File: src/rtl/uart_ctrl.sv
// -----------------------------------------------------------------------------
// uart_ctrl
//   Bus-side register front end for a byte UART. A TX FIFO is filled by writes
//   to the data register and handed one byte per frame to an external
//   async_transmitter. Bytes from an external async_receiver are captured into
//   an RX FIFO and returned by reads of the data register. The status register
//   reports FIFO state and sticky overflow flags, which are cleared when the
//   status register is read.
//
//   Ports
//     clk        sole clock, every flop on posedge
//     rst_n      synchronous active-low reset
//     bus_req    one-cycle access request
//     bus_we     1 = write, 0 = read (qualified by bus_req)
//     bus_addr   register select (STATUS_ADDR = status, other = data)
//     bus_wdata  write data
//     bus_ack    completion pulse, exactly one cycle after bus_req
//     bus_rdata  read data while bus_ack = 1, else 0x00
//     tx_start   start pulse to the transmitter
//     tx_data    byte to the transmitter, held for the whole frame
//     tx_busy    transmitter busy
//     rx_ready   receiver data-ready
//     rx_data    received byte
//     rx_clear   clear pulse to the receiver
//
//   Status register bits (7..0):
//     {0, tx_idle, tx_not_full, 0, 0, tx_ovf, rx_ovf, rx_nonempty}
// -----------------------------------------------------------------------------

// Synchronous FIFO used for both directions. The FIFO decides internally
// whether a requested push/pop actually happens: a pop on an empty FIFO is
// ignored, and a push into a full FIFO is accepted only when a pop frees an
// entry in the same cycle.
module uart_fifo #(
  parameter int DEPTH = 8
) (
  input  logic       clk,
  input  logic       rst_n,
  input  logic       i_push,
  input  logic [7:0] i_wdata,
  input  logic       i_pop,
  output logic [7:0] o_head,
  output logic       o_full,
  output logic       o_empty
);

  localparam int AW = $clog2(DEPTH);

  logic [7:0]  r_mem [DEPTH];
  // One extra pointer bit distinguishes full from empty when the index bits
  // match; pointers wrap modulo 2*DEPTH.
  logic [AW:0] r_wr_ptr;
  logic [AW:0] r_rd_ptr;

  logic w_do_push;
  logic w_do_pop;

  assign o_empty   = (r_wr_ptr == r_rd_ptr);
  assign o_full    = (r_wr_ptr[AW] != r_rd_ptr[AW]) &&
                     (r_wr_ptr[AW-1:0] == r_rd_ptr[AW-1:0]);
  assign o_head    = r_mem[r_rd_ptr[AW-1:0]];
  assign w_do_pop  = i_pop & ~o_empty;
  assign w_do_push = i_push & (~o_full | w_do_pop);

  // NOTE: sequential state is updated with non-blocking assignments so every
  // flop samples the pre-edge value of the others, independent of block order.
  always_ff @(posedge clk) begin
    if (!rst_n) begin
      r_wr_ptr <= '0;
      r_rd_ptr <= '0;
    end else begin
      if (w_do_push) r_wr_ptr <= r_wr_ptr + (AW+1)'(1);
      if (w_do_pop)  r_rd_ptr <= r_rd_ptr + (AW+1)'(1);
    end
  end

  // NOTE: the storage array has no reset; only the pointers define which
  // entries are valid, and leaving the array unreset lets it map onto RAM.
  always_ff @(posedge clk) begin
    if (w_do_push) r_mem[r_wr_ptr[AW-1:0]] <= i_wdata;
  end

endmodule

module uart_ctrl #(
  parameter int   FIFO_DEPTH  = 8,
  parameter logic STATUS_ADDR = 1'b1
) (
  input  logic       clk,
  input  logic       rst_n,
  input  logic       bus_req,
  input  logic       bus_we,
  input  logic       bus_addr,
  input  logic [7:0] bus_wdata,
  output logic       bus_ack,
  output logic [7:0] bus_rdata,
  output logic       tx_start,
  output logic [7:0] tx_data,
  input  logic       tx_busy,
  input  logic       rx_ready,
  input  logic [7:0] rx_data,
  output logic       rx_clear
);

  localparam logic [1:0] T_IDLE   = 2'd0;
  localparam logic [1:0] T_START  = 2'd1;
  localparam logic [1:0] T_WAITHI = 2'd2;
  localparam logic [1:0] T_WAITLO = 2'd3;

  localparam logic [1:0] R_IDLE   = 2'd0;
  localparam logic [1:0] R_CLEAR  = 2'd1;
  localparam logic [1:0] R_WAITLO = 2'd2;

  logic [1:0] r_tx_state;
  logic [1:0] r_rx_state;
  logic [7:0] r_tx_data;
  logic       r_bus_ack;
  logic [7:0] r_bus_rdata;
  logic       r_tx_ovf;
  logic       r_rx_ovf;

  logic       w_wr_data;
  logic       w_rd_data;
  logic       w_rd_stat;
  logic       w_tx_pop;
  logic       w_tx_full;
  logic       w_tx_empty;
  logic [7:0] w_tx_head;
  logic       w_tx_drop;
  logic       w_tx_idle;
  logic       w_rx_push;
  logic       w_rx_full;
  logic       w_rx_empty;
  logic [7:0] w_rx_head;
  logic       w_rx_drop;
  logic [7:0] w_status;

  // Bus decode. Status writes decode to nothing and are only acknowledged.
  assign w_wr_data = bus_req &  bus_we & (bus_addr != STATUS_ADDR);
  assign w_rd_data = bus_req & ~bus_we & (bus_addr != STATUS_ADDR);
  assign w_rd_stat = bus_req & ~bus_we & (bus_addr == STATUS_ADDR);

  // A byte leaves the TX FIFO only when the transmitter is free, so a frame
  // still running across a reset is never overlapped by a new start.
  assign w_tx_pop  = (r_tx_state == T_IDLE) & ~w_tx_empty & ~tx_busy;
  assign w_rx_push = (r_rx_state == R_IDLE) & rx_ready;

  // Drops happen only when full and no same-cycle pop frees an entry.
  assign w_tx_drop = w_wr_data & w_tx_full & ~w_tx_pop;
  assign w_rx_drop = w_rx_push & w_rx_full & ~w_rd_data;

  assign w_tx_idle = w_tx_empty & (r_tx_state == T_IDLE) & ~tx_busy;
  assign w_status  = {1'b0, w_tx_idle, ~w_tx_full, 2'b00,
                      r_tx_ovf, r_rx_ovf, ~w_rx_empty};

  uart_fifo #(.DEPTH(FIFO_DEPTH)) u_tx_fifo (
    .clk     (clk),
    .rst_n   (rst_n),
    .i_push  (w_wr_data),
    .i_wdata (bus_wdata),
    .i_pop   (w_tx_pop),
    .o_head  (w_tx_head),
    .o_full  (w_tx_full),
    .o_empty (w_tx_empty)
  );

  uart_fifo #(.DEPTH(FIFO_DEPTH)) u_rx_fifo (
    .clk     (clk),
    .rst_n   (rst_n),
    .i_push  (w_rx_push),
    .i_wdata (rx_data),
    .i_pop   (w_rd_data),
    .o_head  (w_rx_head),
    .o_full  (w_rx_full),
    .o_empty (w_rx_empty)
  );

  // Bus response and sticky overflow flags. A new overflow in the same cycle
  // as a status read leaves the flag set.
  always_ff @(posedge clk) begin
    if (!rst_n) begin
      r_bus_ack   <= 1'b0;
      r_bus_rdata <= 8'h00;
      r_tx_ovf    <= 1'b0;
      r_rx_ovf    <= 1'b0;
    end else begin
      r_bus_ack <= bus_req;
      if (w_rd_stat)
        r_bus_rdata <= w_status;
      else if (w_rd_data && !w_rx_empty)
        r_bus_rdata <= w_rx_head;
      else
        r_bus_rdata <= 8'h00;

      if (w_tx_drop)      r_tx_ovf <= 1'b1;
      else if (w_rd_stat) r_tx_ovf <= 1'b0;

      if (w_rx_drop)      r_rx_ovf <= 1'b1;
      else if (w_rd_stat) r_rx_ovf <= 1'b0;
    end
  end

  // TX handshake: load byte, pulse start, then follow one full busy frame.
  always_ff @(posedge clk) begin
    if (!rst_n) begin
      r_tx_state <= T_IDLE;
      r_tx_data  <= 8'h00;
    end else begin
      case (r_tx_state)
        T_IDLE: begin
          if (w_tx_pop) begin
            r_tx_data  <= w_tx_head;
            r_tx_state <= T_START;
          end
        end
        T_START:  r_tx_state <= T_WAITHI;
        T_WAITHI: if (tx_busy)  r_tx_state <= T_WAITLO;
        T_WAITLO: if (!tx_busy) r_tx_state <= T_IDLE;
        default:  r_tx_state <= T_IDLE;
      endcase
    end
  end

  // RX handshake: capture once on rx_ready, pulse clear, then wait for the
  // receiver to drop rx_ready so the same byte is never captured twice.
  always_ff @(posedge clk) begin
    if (!rst_n) begin
      r_rx_state <= R_IDLE;
    end else begin
      case (r_rx_state)
        R_IDLE:   if (rx_ready)  r_rx_state <= R_CLEAR;
        R_CLEAR:  r_rx_state <= R_WAITLO;
        R_WAITLO: if (!rx_ready) r_rx_state <= R_IDLE;
        default:  r_rx_state <= R_IDLE;
      endcase
    end
  end

  assign bus_ack   = r_bus_ack;
  assign bus_rdata = r_bus_rdata;
  assign tx_start  = (r_tx_state == T_START);
  assign tx_data   = r_tx_data;
  assign rx_clear  = (r_rx_state == R_CLEAR);

endmodule

File: config.mk
export PLATFORM = asap7
export DESIGN_NAME = uart_ctrl
export DESIGN_NICKNAME = d
export VERILOG_FILES = /design/src/rtl/uart_ctrl.sv
export SDC_FILE = /design/constraint.sdc
export NUM_CORES = 1
export LEC_CHECK = 0
export ABC_AREA = 1
export ABC_CLOCK_PERIOD_IN_PS = 860
export BUFFER_PORTS_ARGS = -buffer_cell BUFx4_ASAP7_75t_R
export CAP_MARGIN = 40
export CORE_ASPECT_RATIO = 1.5
export CORE_UTILIZATION = 64
export CORNER = BC
export CTS_BUF_LIST = BUFx16f_ASAP7_75t_R
export CTS_CLUSTER_SIZE = 30
export DETAILED_ROUTE_END_ITERATION = 10
export MAX_ROUTING_LAYER = M5
export PLACE_DENSITY_LB_ADDON = 0.2
export RECOVER_POWER = 25
export SYNTH_ARGS = -nofsm -noshare
export SYNTH_HDL_FRONTEND = slang
export SYNTH_HIERARCHICAL = 1
export SYNTH_MINIMUM_KEEP_SIZE = 0
export SYNTH_SLANG_ARGS = --single-unit
File: constraint.sdc
# times in ps, capacitances in fF
create_clock -name clk -period 860 [get_ports clk]
set_clock_uncertainty 20 [all_clocks]
set_input_delay 86 -clock clk [delete_from_list [all_inputs] [get_ports clk]]
set_output_delay 86 -clock clk [all_outputs]
set_load 2 [all_outputs]
**Word-level counts from Yosys, hierarchy flattened**

Memory sizes are Yosys's and may differ from the RTL's. A register that Yosys moved wholly into a read port is not among the register bits.
Cells that the tools add are included.

- ROM bits: 0
- Output and inout port bits: 19
- Bits in latches: 0
- RAM bits: 128
- Bits of input ports: 23
- Memories: 2
- Flip-flop bits (word level): 31

Memory list:

| memory | depth | width | rd ports | clocked after memory_dff | write ports | line | RTL |
|---|---|---|---|---|---|---|---|
| u_rx_fifo.r_mem | 8 | 8 | 1 | 1 | 1 | 49 | `logic [7:0] r_mem [DEPTH];` |
| u_tx_fifo.r_mem | 8 | 8 | 1 | 1 | 1 | 49 |  |

- Reductions and logical operators: 13
- $mul: 0
- Equality and inequality tests: 16
- $add $sub $neg: 4
- Divide/modulo/power cells: 0
- Shift-type cells: 0
- Mux-type cells: 18
- Order comparisons: 0
- Bitwise operators: 31

Operators by type and width:

| cell | count |
|---|---|
| 1-bit bitwise AND | 18 |
| 4-bit by 1-bit adder with 4-bit output, second input constant | 4 |
| 7-bit two-way mux | 2 |
| 1-bit NOT | 11 |
| 2-bit two-way mux | 5 |
| 4-bit equality test | 2 |
| 2-bit != test, second input constant | 4 |
| 2-bit case mux with 4 select lines | 1 |
| 1-bit two-way mux | 7 |
| 2-bit equality test, second input constant | 3 |
| 3-bit equality test | 2 |
| 3-bit two-way mux | 2 |
| 2-bit case mux with 3 select lines | 1 |
| 2-bit by 1-bit equality test with 1-bit output, second input constant | 2 |
| 2-bit logical NOT | 2 |
| 2-bit AND reduction | 2 |
| 2-bit nonzero test | 2 |
| 1-bit logical AND | 3 |
| 3-bit AND reduction | 1 |
| 3-bit OR reduction | 1 |
| 1-bit logical NOT | 2 |
| 1-bit != test | 2 |
| 2-bit by 1-bit != test with 1-bit output, second input constant | 1 |
| 1-bit bitwise OR | 2 |

**Longest topological paths before layout**

Gate-level depths: netlist of the first run.

- Depth in word-level cells: 9
- Depth in mapped cells: 14

**Cells and area by module**

Netlist of the first run, hierarchy kept.

Modules (own cells, without submodules):

| module | area each (um^2) | seq. area each (um^2) | cells an instance | instances |
|---|---|---|---|---|
| uart_fifo (u_tx_fifo) | 66.922 | 21.870 | 543 | 1 |
| uart_fifo (u_rx_fifo) | 65.187 | 21.870 | 524 | 1 |
| uart_ctrl | 16.096 | 6.707 | 130 | 1 |

**Least setup slack after synthesis of the first run**

No wires, ideal clock.

- Path kind: reg-to-reg
- From: register u_tx_fifo.r_wr_ptr[2]
- To: memory u_tx_fifo.r_mem[6][0]
- Slack: 571.1 ps
- Required time: 824.9 ps
- Data arrival time: 253.8 ps
- Stages on the path, launching flop included: 14
- Buffers on the path: 2
- Cell sequence: DFFHQNx1 > XNOR2x1 > NAND2x1 > NOR2x1 > NOR2x2 > NAND2x2 > INVx1 > INVx1 > AOI21x1 > OAI21x1 > BUFx6f > BUFx4f > OAI21x1 > NAND2x1

- Cells in the longest elaborated chain, start to end: 9

RTL lines:

| what | line | RTL |
|---|---|---|
| start: declaration | 52 | `logic [AW:0] r_wr_ptr;` |
| start signal: assignment | 72 | `if (w_do_push) r_wr_ptr <= r_wr_ptr + (AW+1)'(1);` |
| 4-bit equality test | 58 | `assign o_empty = (r_wr_ptr == r_rd_ptr);` |
| net w_tx_empty | 127 | `logic w_tx_empty;` |
| 1-bit NOT | 145 | `assign w_tx_pop = (r_tx_state == T_IDLE) & ~w_tx_empty & ~tx_busy;` |
| 1-bit bitwise AND (2 in series) | 145 |  |
| net w_tx_pop | 125 | `logic w_tx_pop;` |
| 1-bit bitwise AND | 62 | `assign w_do_pop = i_pop & ~o_empty;` |
| 1-bit bitwise OR | 63 | `assign w_do_push = i_push & (~o_full \| w_do_pop);` |
| 1-bit bitwise AND | 63 |  |
| 1-bit two-way mux | 80 | `if (w_do_push) r_mem[r_wr_ptr[AW-1:0]] <= i_wdata;` |
| 1-bit two-way mux (implied by the code) | 80 |  |
| end: declaration | 49 |  |

The timed path passes the listed nets, and every way through them passes these cells.

**Worst setup path in the final report of the first run**

- From: register u_tx_fifo.r_wr_ptr[0]
- To: memory u_tx_fifo.r_mem[6][5]

Same word-level chain as after synthesis.

==> results of run 1 <==
power groups by stage:
| stage | Combinational [mW] | Clock (mW) | Sequential, mW |
|---|---|---|---|
| finish | 0.206 | 0.387 | 0.398 |
| global route | 0.215 | 0.397 | 0.400 |
| CTS | 0.206 | 0.388 | 0.398 |
| detailed placement | 0.205 | 0 | 0.407 |
| global placement | 0.201 | 0 | 0.406 |
| floorplan | 0.188 | 0 | 0.402 |
worst max-delay path by stage:
stage	to	start	slack (ps)
final	u_tx_fifo/r_mem[6][5]	u_tx_fifo/r_wr_ptr[0]	384
after global routing	u_tx_fifo/r_mem[6][0]	u_tx_fifo/r_wr_ptr[0]	372
after CTS	u_tx_fifo/r_mem[7][3]	u_tx_fifo/r_wr_ptr[0]	424
after detailed placement	u_tx_fifo/r_mem[6][0]	u_tx_fifo/r_wr_ptr[0]	424
after global placement	u_tx_fifo/r_mem[7][5]	u_tx_fifo/r_wr_ptr[0]	393
after floorplan	u_tx_fifo/r_mem[6][0]	u_tx_fifo/r_wr_ptr[2]	571
metal layers:
| layer | global-route usage [%] | vias up | part of all wire [%] |
|---|---|---|---|
| M4 | 2.117 | 66 | 4.2 |
| M1 | - | 3758 | - |
| M2 | 20.85 | 5059 | 33 |
| M6 | - | 0 | 0 |
| M7 | - | - | 0 |
| M3 | 28.05 | 290 | 61 |
| M5 | 2.442 | 0 | 2.3 |
sequential cells by signal (all words and copies together) (netlist names), named ones only:
register and count:
u_rx_fifo/r_mem 64, u_tx_fifo/r_mem 64, bus_rdata 8, tx_data 8, u_rx_fifo/r_rd_ptr 4, u_rx_fifo/r_wr_ptr 4, u_tx_fifo/r_rd_ptr 4, u_tx_fifo/r_wr_ptr 4
r_rx_state 2, r_tx_state 2, bus_ack 1, r_rx_ovf 1, r_tx_ovf 1
metrics by stage:
stage	power (mW)	util [%]	hold slack, ps
2_1_floorplan	0.5900	-	13.41
3_3_place_gp	0.6075	65.42	14.24
3_5_place_dp	0.6119	65.89	14.41
4_1_cts	0.9929	69.54	14.62
5_1_grt	1.012	69.56	16.13
6_report	0.9903	69.56	14.82
critical path, cell delays in order (launching register included):
cell      delay (ps)
DFFHQNx1          65
XNOR2x1           23
NAND2x1           18
NOR2x1            19
NOR2x2            13
NAND2x1           51
INVx1             26
INVx1             14
AOI21x1           17
OAI21x1           50
BUFx16f           31
BUFx3             46
OAI21x1           16
NAND2x1           14
layout make-up:
cell class	count	area (um^2)
clock inverter	9	0.9040
clock buffer	23	7.377
tap	136	3.966
multi-input combinational	740	80.63
fill	1219	69.11
sequential	173	50.45
inverter	191	8.471
timing repair buffer	54	6.138
cells in the mapped netlist (2+ instances only):
library cell / number / area [um^2]
AND2x2: 14 / 1.225
AND2x4: 2 / 0.2916
AND3x1: 27 / 2.362
AO21x1: 162 / 14.17
AOI21x1: 15 / 1.750
BUFx12f: 2 / 0.5249
BUFx2: 63 / 4.593
BUFx3: 12 / 1.050
BUFx4f: 2 / 0.2333
BUFx6f: 13 / 1.895
DFFHQNx1: 173 / 50.45
INVx1: 185 / 8.092
INVx2: 4 / 0.2333
NAND2x1: 171 / 14.96
NAND2x2: 3 / 0.4374
NAND3x1: 122 / 19.57
NOR2x1: 37 / 3.237
NOR2x2: 6 / 0.8748
OA21x2: 8 / 0.8165
OAI21x1: 150 / 17.50
XNOR2x1: 5 / 0.8748
XNOR2x2: 3 / 0.4811
XOR2x2: 11 / 1.764
kinds of logic (layout without fill, tap and decap cells):
family / count (synthesis) / in the layout / synth area share [%]
flip-flops: 173 / 173 / 34.04
AND/OR/NAND/NOR: 384 / 384 / 29.16
buffers and inverters: 284 / 277 / 11.40
AO/OA/AOI/OAI: 336 / 336 / 23.18
XOR/XNOR: 20 / 20 / 2.223
==> qor.yml, run 1 <==
vdd_drop_max_mv: 2.211
yosysWarnings: 34
critPathMaxFanout: 41
cts_buffers: 17
synth_area_per_cell_um2: 0.1238
num_antenna_cells: 0
wirelength_mm: 2.690
initial_core_util_pct: 65.28
synthCells: 1197
portBuffers: 41
grt_pass1_vias: 8940
stdcell_count: 1326
rrSetupSlack_ps: 384
num_vias: 9173
p_int_mw: 0.7034
placedInstanceArea_um2: 149.6
die_x_um: 14.43
hp-class: "register to register"
critPathKind: "register to register"
ctsLongestPathBuffers: 2
grt_max_degree: 69
area_delta_synth_final_pct: 6.562
dp_cells: 1292
r2r_end: "u_tx_fifo/r_mem[6][5]"
syn_area_um2: 148.2
grt_first_pass_wirelength_mm: 4.298
powerDensity_nw_per_um2: 6270
synth_seq_area_share_pct: 34.04
clock_latency_ps: 50
rsz0062_at_grt: "no"
min_to: "u_rx_fifo/r_mem[7][4]"
ant_nets: 0
hold_buffers: 0
status: "finished, final reports clean"
cts-root-buf: "BUFx16f"
drv_cap: 0
async_flop_share_pct: 0
htree_num_levels: 4
leakagePower_nw: 98.77
drc: 0
tightest_slew_ps: 259.2
fmax_mhz: 2099
seqPwrFrac_pct: 40.2
layout_setup_ws_ps: 383.7
cts_setup_buffers: 0
hold-path-cell-count: 1
drive_gt1_share_pct: 11.34
coreArea_um2: 227.0
required_ps: 875
ff2ff_path_depth: 13
dp_hpwl_mm: 1.882
wl_m2_um: 882
post-place-ws_ps: 424.0
dr.first_iter.drc_count: 192
relSlewSlack_pct: 19.00
grt_usage_pct: 14.64
via_per_inst: 6.918
cp.arrival_ps: 492
synth-seq-cells: 173
clkSinkCount: 173
firstDrtPassIters: 4
m3_length_mm: 1.631
power_frac_comb_pct: 20.8
dieArea_um2: 297.7
synth_nets: 1220
fin_setup_tns_ps: 0
hold_path_startpoint: "u_rx_fifo/r_mem[7][4]"
clkTransAtPathRegs_ps: 11
worst_setup_path_start_kind: "register"
finalCritPeriodShare_pct: 55.38
mostFrequentLayoutCells: "INVx1 (186), NAND2x1 (174), DFFHQNx1 (173)"
place.gp.congestion: 0.5906
ys.flop_type: "DFFHQNx1"
route.m4.wl_um: 114
die_y_um: 20.64
post-route-min-period_ps: 476.3
r2r-start: "u_tx_fifo/r_wr_ptr[0]"
rows: 68
tritoncts: "built"
setup_viol: 0
stdcell_area_um2: 157.9
post_cts_resized: 0
slew_violations: 0
end_kind: "register"
pwr-share-clk_pct: 39.0
switchingPower_mw: 0.2868
fin_nets: 1200
pin_count: 42
synth_cell_types: 30
finalHoldViolCount: 0
layout_commonest_cell: "INVx1"
wl_per_cell_um: 2.029
swShare_pct: 28.96
grt_overflow_total: 0
Power figures use the tool's default switching activity.
==> run 2: changes to the inputs <==
- ABC_CLOCK_PERIOD_IN_PS: 860 -> 415
- CORE_UTILIZATION: 64 -> 56
- clock period: 860 -> 415 ps (I/O delays scaled with it)
==> qor.yml, run 2 (synthesis gave the netlist of run 1 again) <==
power_frac_comb_pct: 21.7
hp-class: "primary input to register"
wirelength_mm: 2.727
ctsLongestPathBuffers: 2
finalHoldViolCount: 0
dp_hpwl_mm: 1.938
num_vias: 9126
ff2ff_path_depth: 8
leakagePower_nw: 97.77
required_ps: 431
pwr-share-clk_pct: 36.2
final_core_util_pct: 60.35
r2r_end: "u_rx_fifo/r_mem[4][1]"
drv_cap: 0
clkTransAtPathRegs_ps: 11
fmax_mhz: 2824
critPathKind: "register to register"
r2r-start: "u_rx_fifo/r_wr_ptr[0]"
ant_nets: 0
switchingPower_mw: 0.5843
p_int_mw: 1.373
rrSetupSlack_ps: 61
die_x_um: 15.28
via_per_inst: 6.770
initial_core_util_pct: 56.84
placedInstanceArea_um2: 150.1
clock_latency_ps: 49
powerDensity_nw_per_um2: 12440
area_delta_synth_final_pct: 6.178
multi_input_area_um2: 80.69
swShare_pct: 29.86
slew_violations: 0
dr.first_iter.drc_count: 140
place.gp.congestion: 0.6360
die_y_um: 21.92
dieArea_um2: 335.0
worst_hold_slack_ps: 5.435
grt_pass1_vias: 8782
num_antenna_cells: 0
drive_gt1_share_pct: 12.15
wl_per_cell_um: 2.023
drc: 0
end_kind: "register"
grt_first_pass_wirelength_mm: 4.329
cp-endpoint: "u_rx_fifo/r_mem[4][1]"
cp.arrival_ps: 370
firstDrtPassIters: 4
finalCritPeriodShare_pct: 85.33
relSlewSlack_pct: 16.95
clkSinkCount: 173
post-route-min-period_ps: 354.1
seqPwrFrac_pct: 42.1
rows: 73
critPathMaxFanout: 58
worst_setup_path_start_kind: "register"
grt_usage_pct: 13.42
tritoncts: "built"
portBuffers: 41
worstSetupStartpoint: "u_rx_fifo/r_wr_ptr[0]"
post-place-ws_ps: 71.61
stdcell_area_um2: 157.4
status: "finished, final reports clean"
coreArea_um2: 260.8
layout_setup_ws_ps: 60.89
grt_max_degree: 60
fin_setup_tns_ps: 0
pin_count: 42
htree_num_levels: 4
grt_overflow_total: 0
vdd_drop_max_mv: 4.782
rsz0062_at_grt: "no"
num-fill-cells: 1447
fin_nets: 1213
regArea_um2: 50.45
tightest_slew_ps: 265.7
setup_viol: 0
mostFrequentLayoutCells: "INVx1 (188), NAND2x1 (173), DFFHQNx1 (173)"
cts_buffers: 17
cts-root-buf: "BUFx16f"
layout_commonest_cell: "INVx1"
==> run 2: how the worst min path moves through the flow <==
stage / start / end / slack, ps / cells past startpoint
floorplan: u_rx_fifo/r_mem[7][5] / u_rx_fifo/r_mem[7][5] / 13 / 1
global placement: u_rx_fifo/r_mem[7][0] / u_rx_fifo/r_mem[7][0] / 14 / 1
detailed placement: u_rx_fifo/r_mem[7][1] / u_rx_fifo/r_mem[7][1] / 14 / 1
CTS: rx_data[0] / u_rx_fifo/r_mem[0][0] / 0.7 / 3
global route: bus_wdata[4] / u_tx_fifo/r_mem[6][4] / 4 / 3
finish: bus_wdata[4] / u_tx_fifo/r_mem[4][4] / 5 / 3
==> run 2: layout make-up <==
class / count / area share [%]
clock buffer: 19 / 3.873
clock inverter: 12 / 0.5374
inverter: 191 / 5.383
multi-input combinational: 740 / 51.27
sequential: 173 / 32.06
tap: 146 / 2.705
timing repair buffer: 67 / 4.169
==> run 2: repair_timing <==
action,4_1_cts,5_1_grt
gates resized for setup,0,0
hold buffers,9,0
endpoints found under the hold margin,20,0
setup buffers,0,0
==> run 2: worst max-delay path, cell delays in order (launching register included) <==
cell	delay [ps]
DFFHQNx1	68
XNOR2x2	32
NAND2x1	13
NOR2x1	23
INVx2	8
OAI21x1	9
BUFx2	95
OAI21x1	18
NAND2x1	16
==> run 2: through the flow <==
stage	cells	power [mW]
finish	1348	1.957
global route	1348	2.006
CTS	1348	1.965
detailed placement	1308	1.266
global placement	1307	1.263
floorplan	1197	1.223
==> run 2: power by group through the flow <==
stage / clock network [mW] / logic, mW / registers (mW)
4_1_cts: 0.713 / 0.427 / 0.825
3_3_place_gp: 0 / 0.422 / 0.841
3_5_place_dp: 0 / 0.424 / 0.843
2_1_floorplan: 0 / 0.389 / 0.834
6_report: 0.709 / 0.424 / 0.824
5_1_grt: 0.734 / 0.444 / 0.828
==> run 2: metal layers <==
metal / vias to the layer above / routed length, um / GRT usage, %
M3: 283 / 1593 / 24.51
M4: 66 / 115 / 2.020
M1: 3785 / - / -
M5: 0 / 76 / 2.718
M6: 0 / 0 / -
M7: - / 0 / -
M2: 4992 / 941 / 20.01
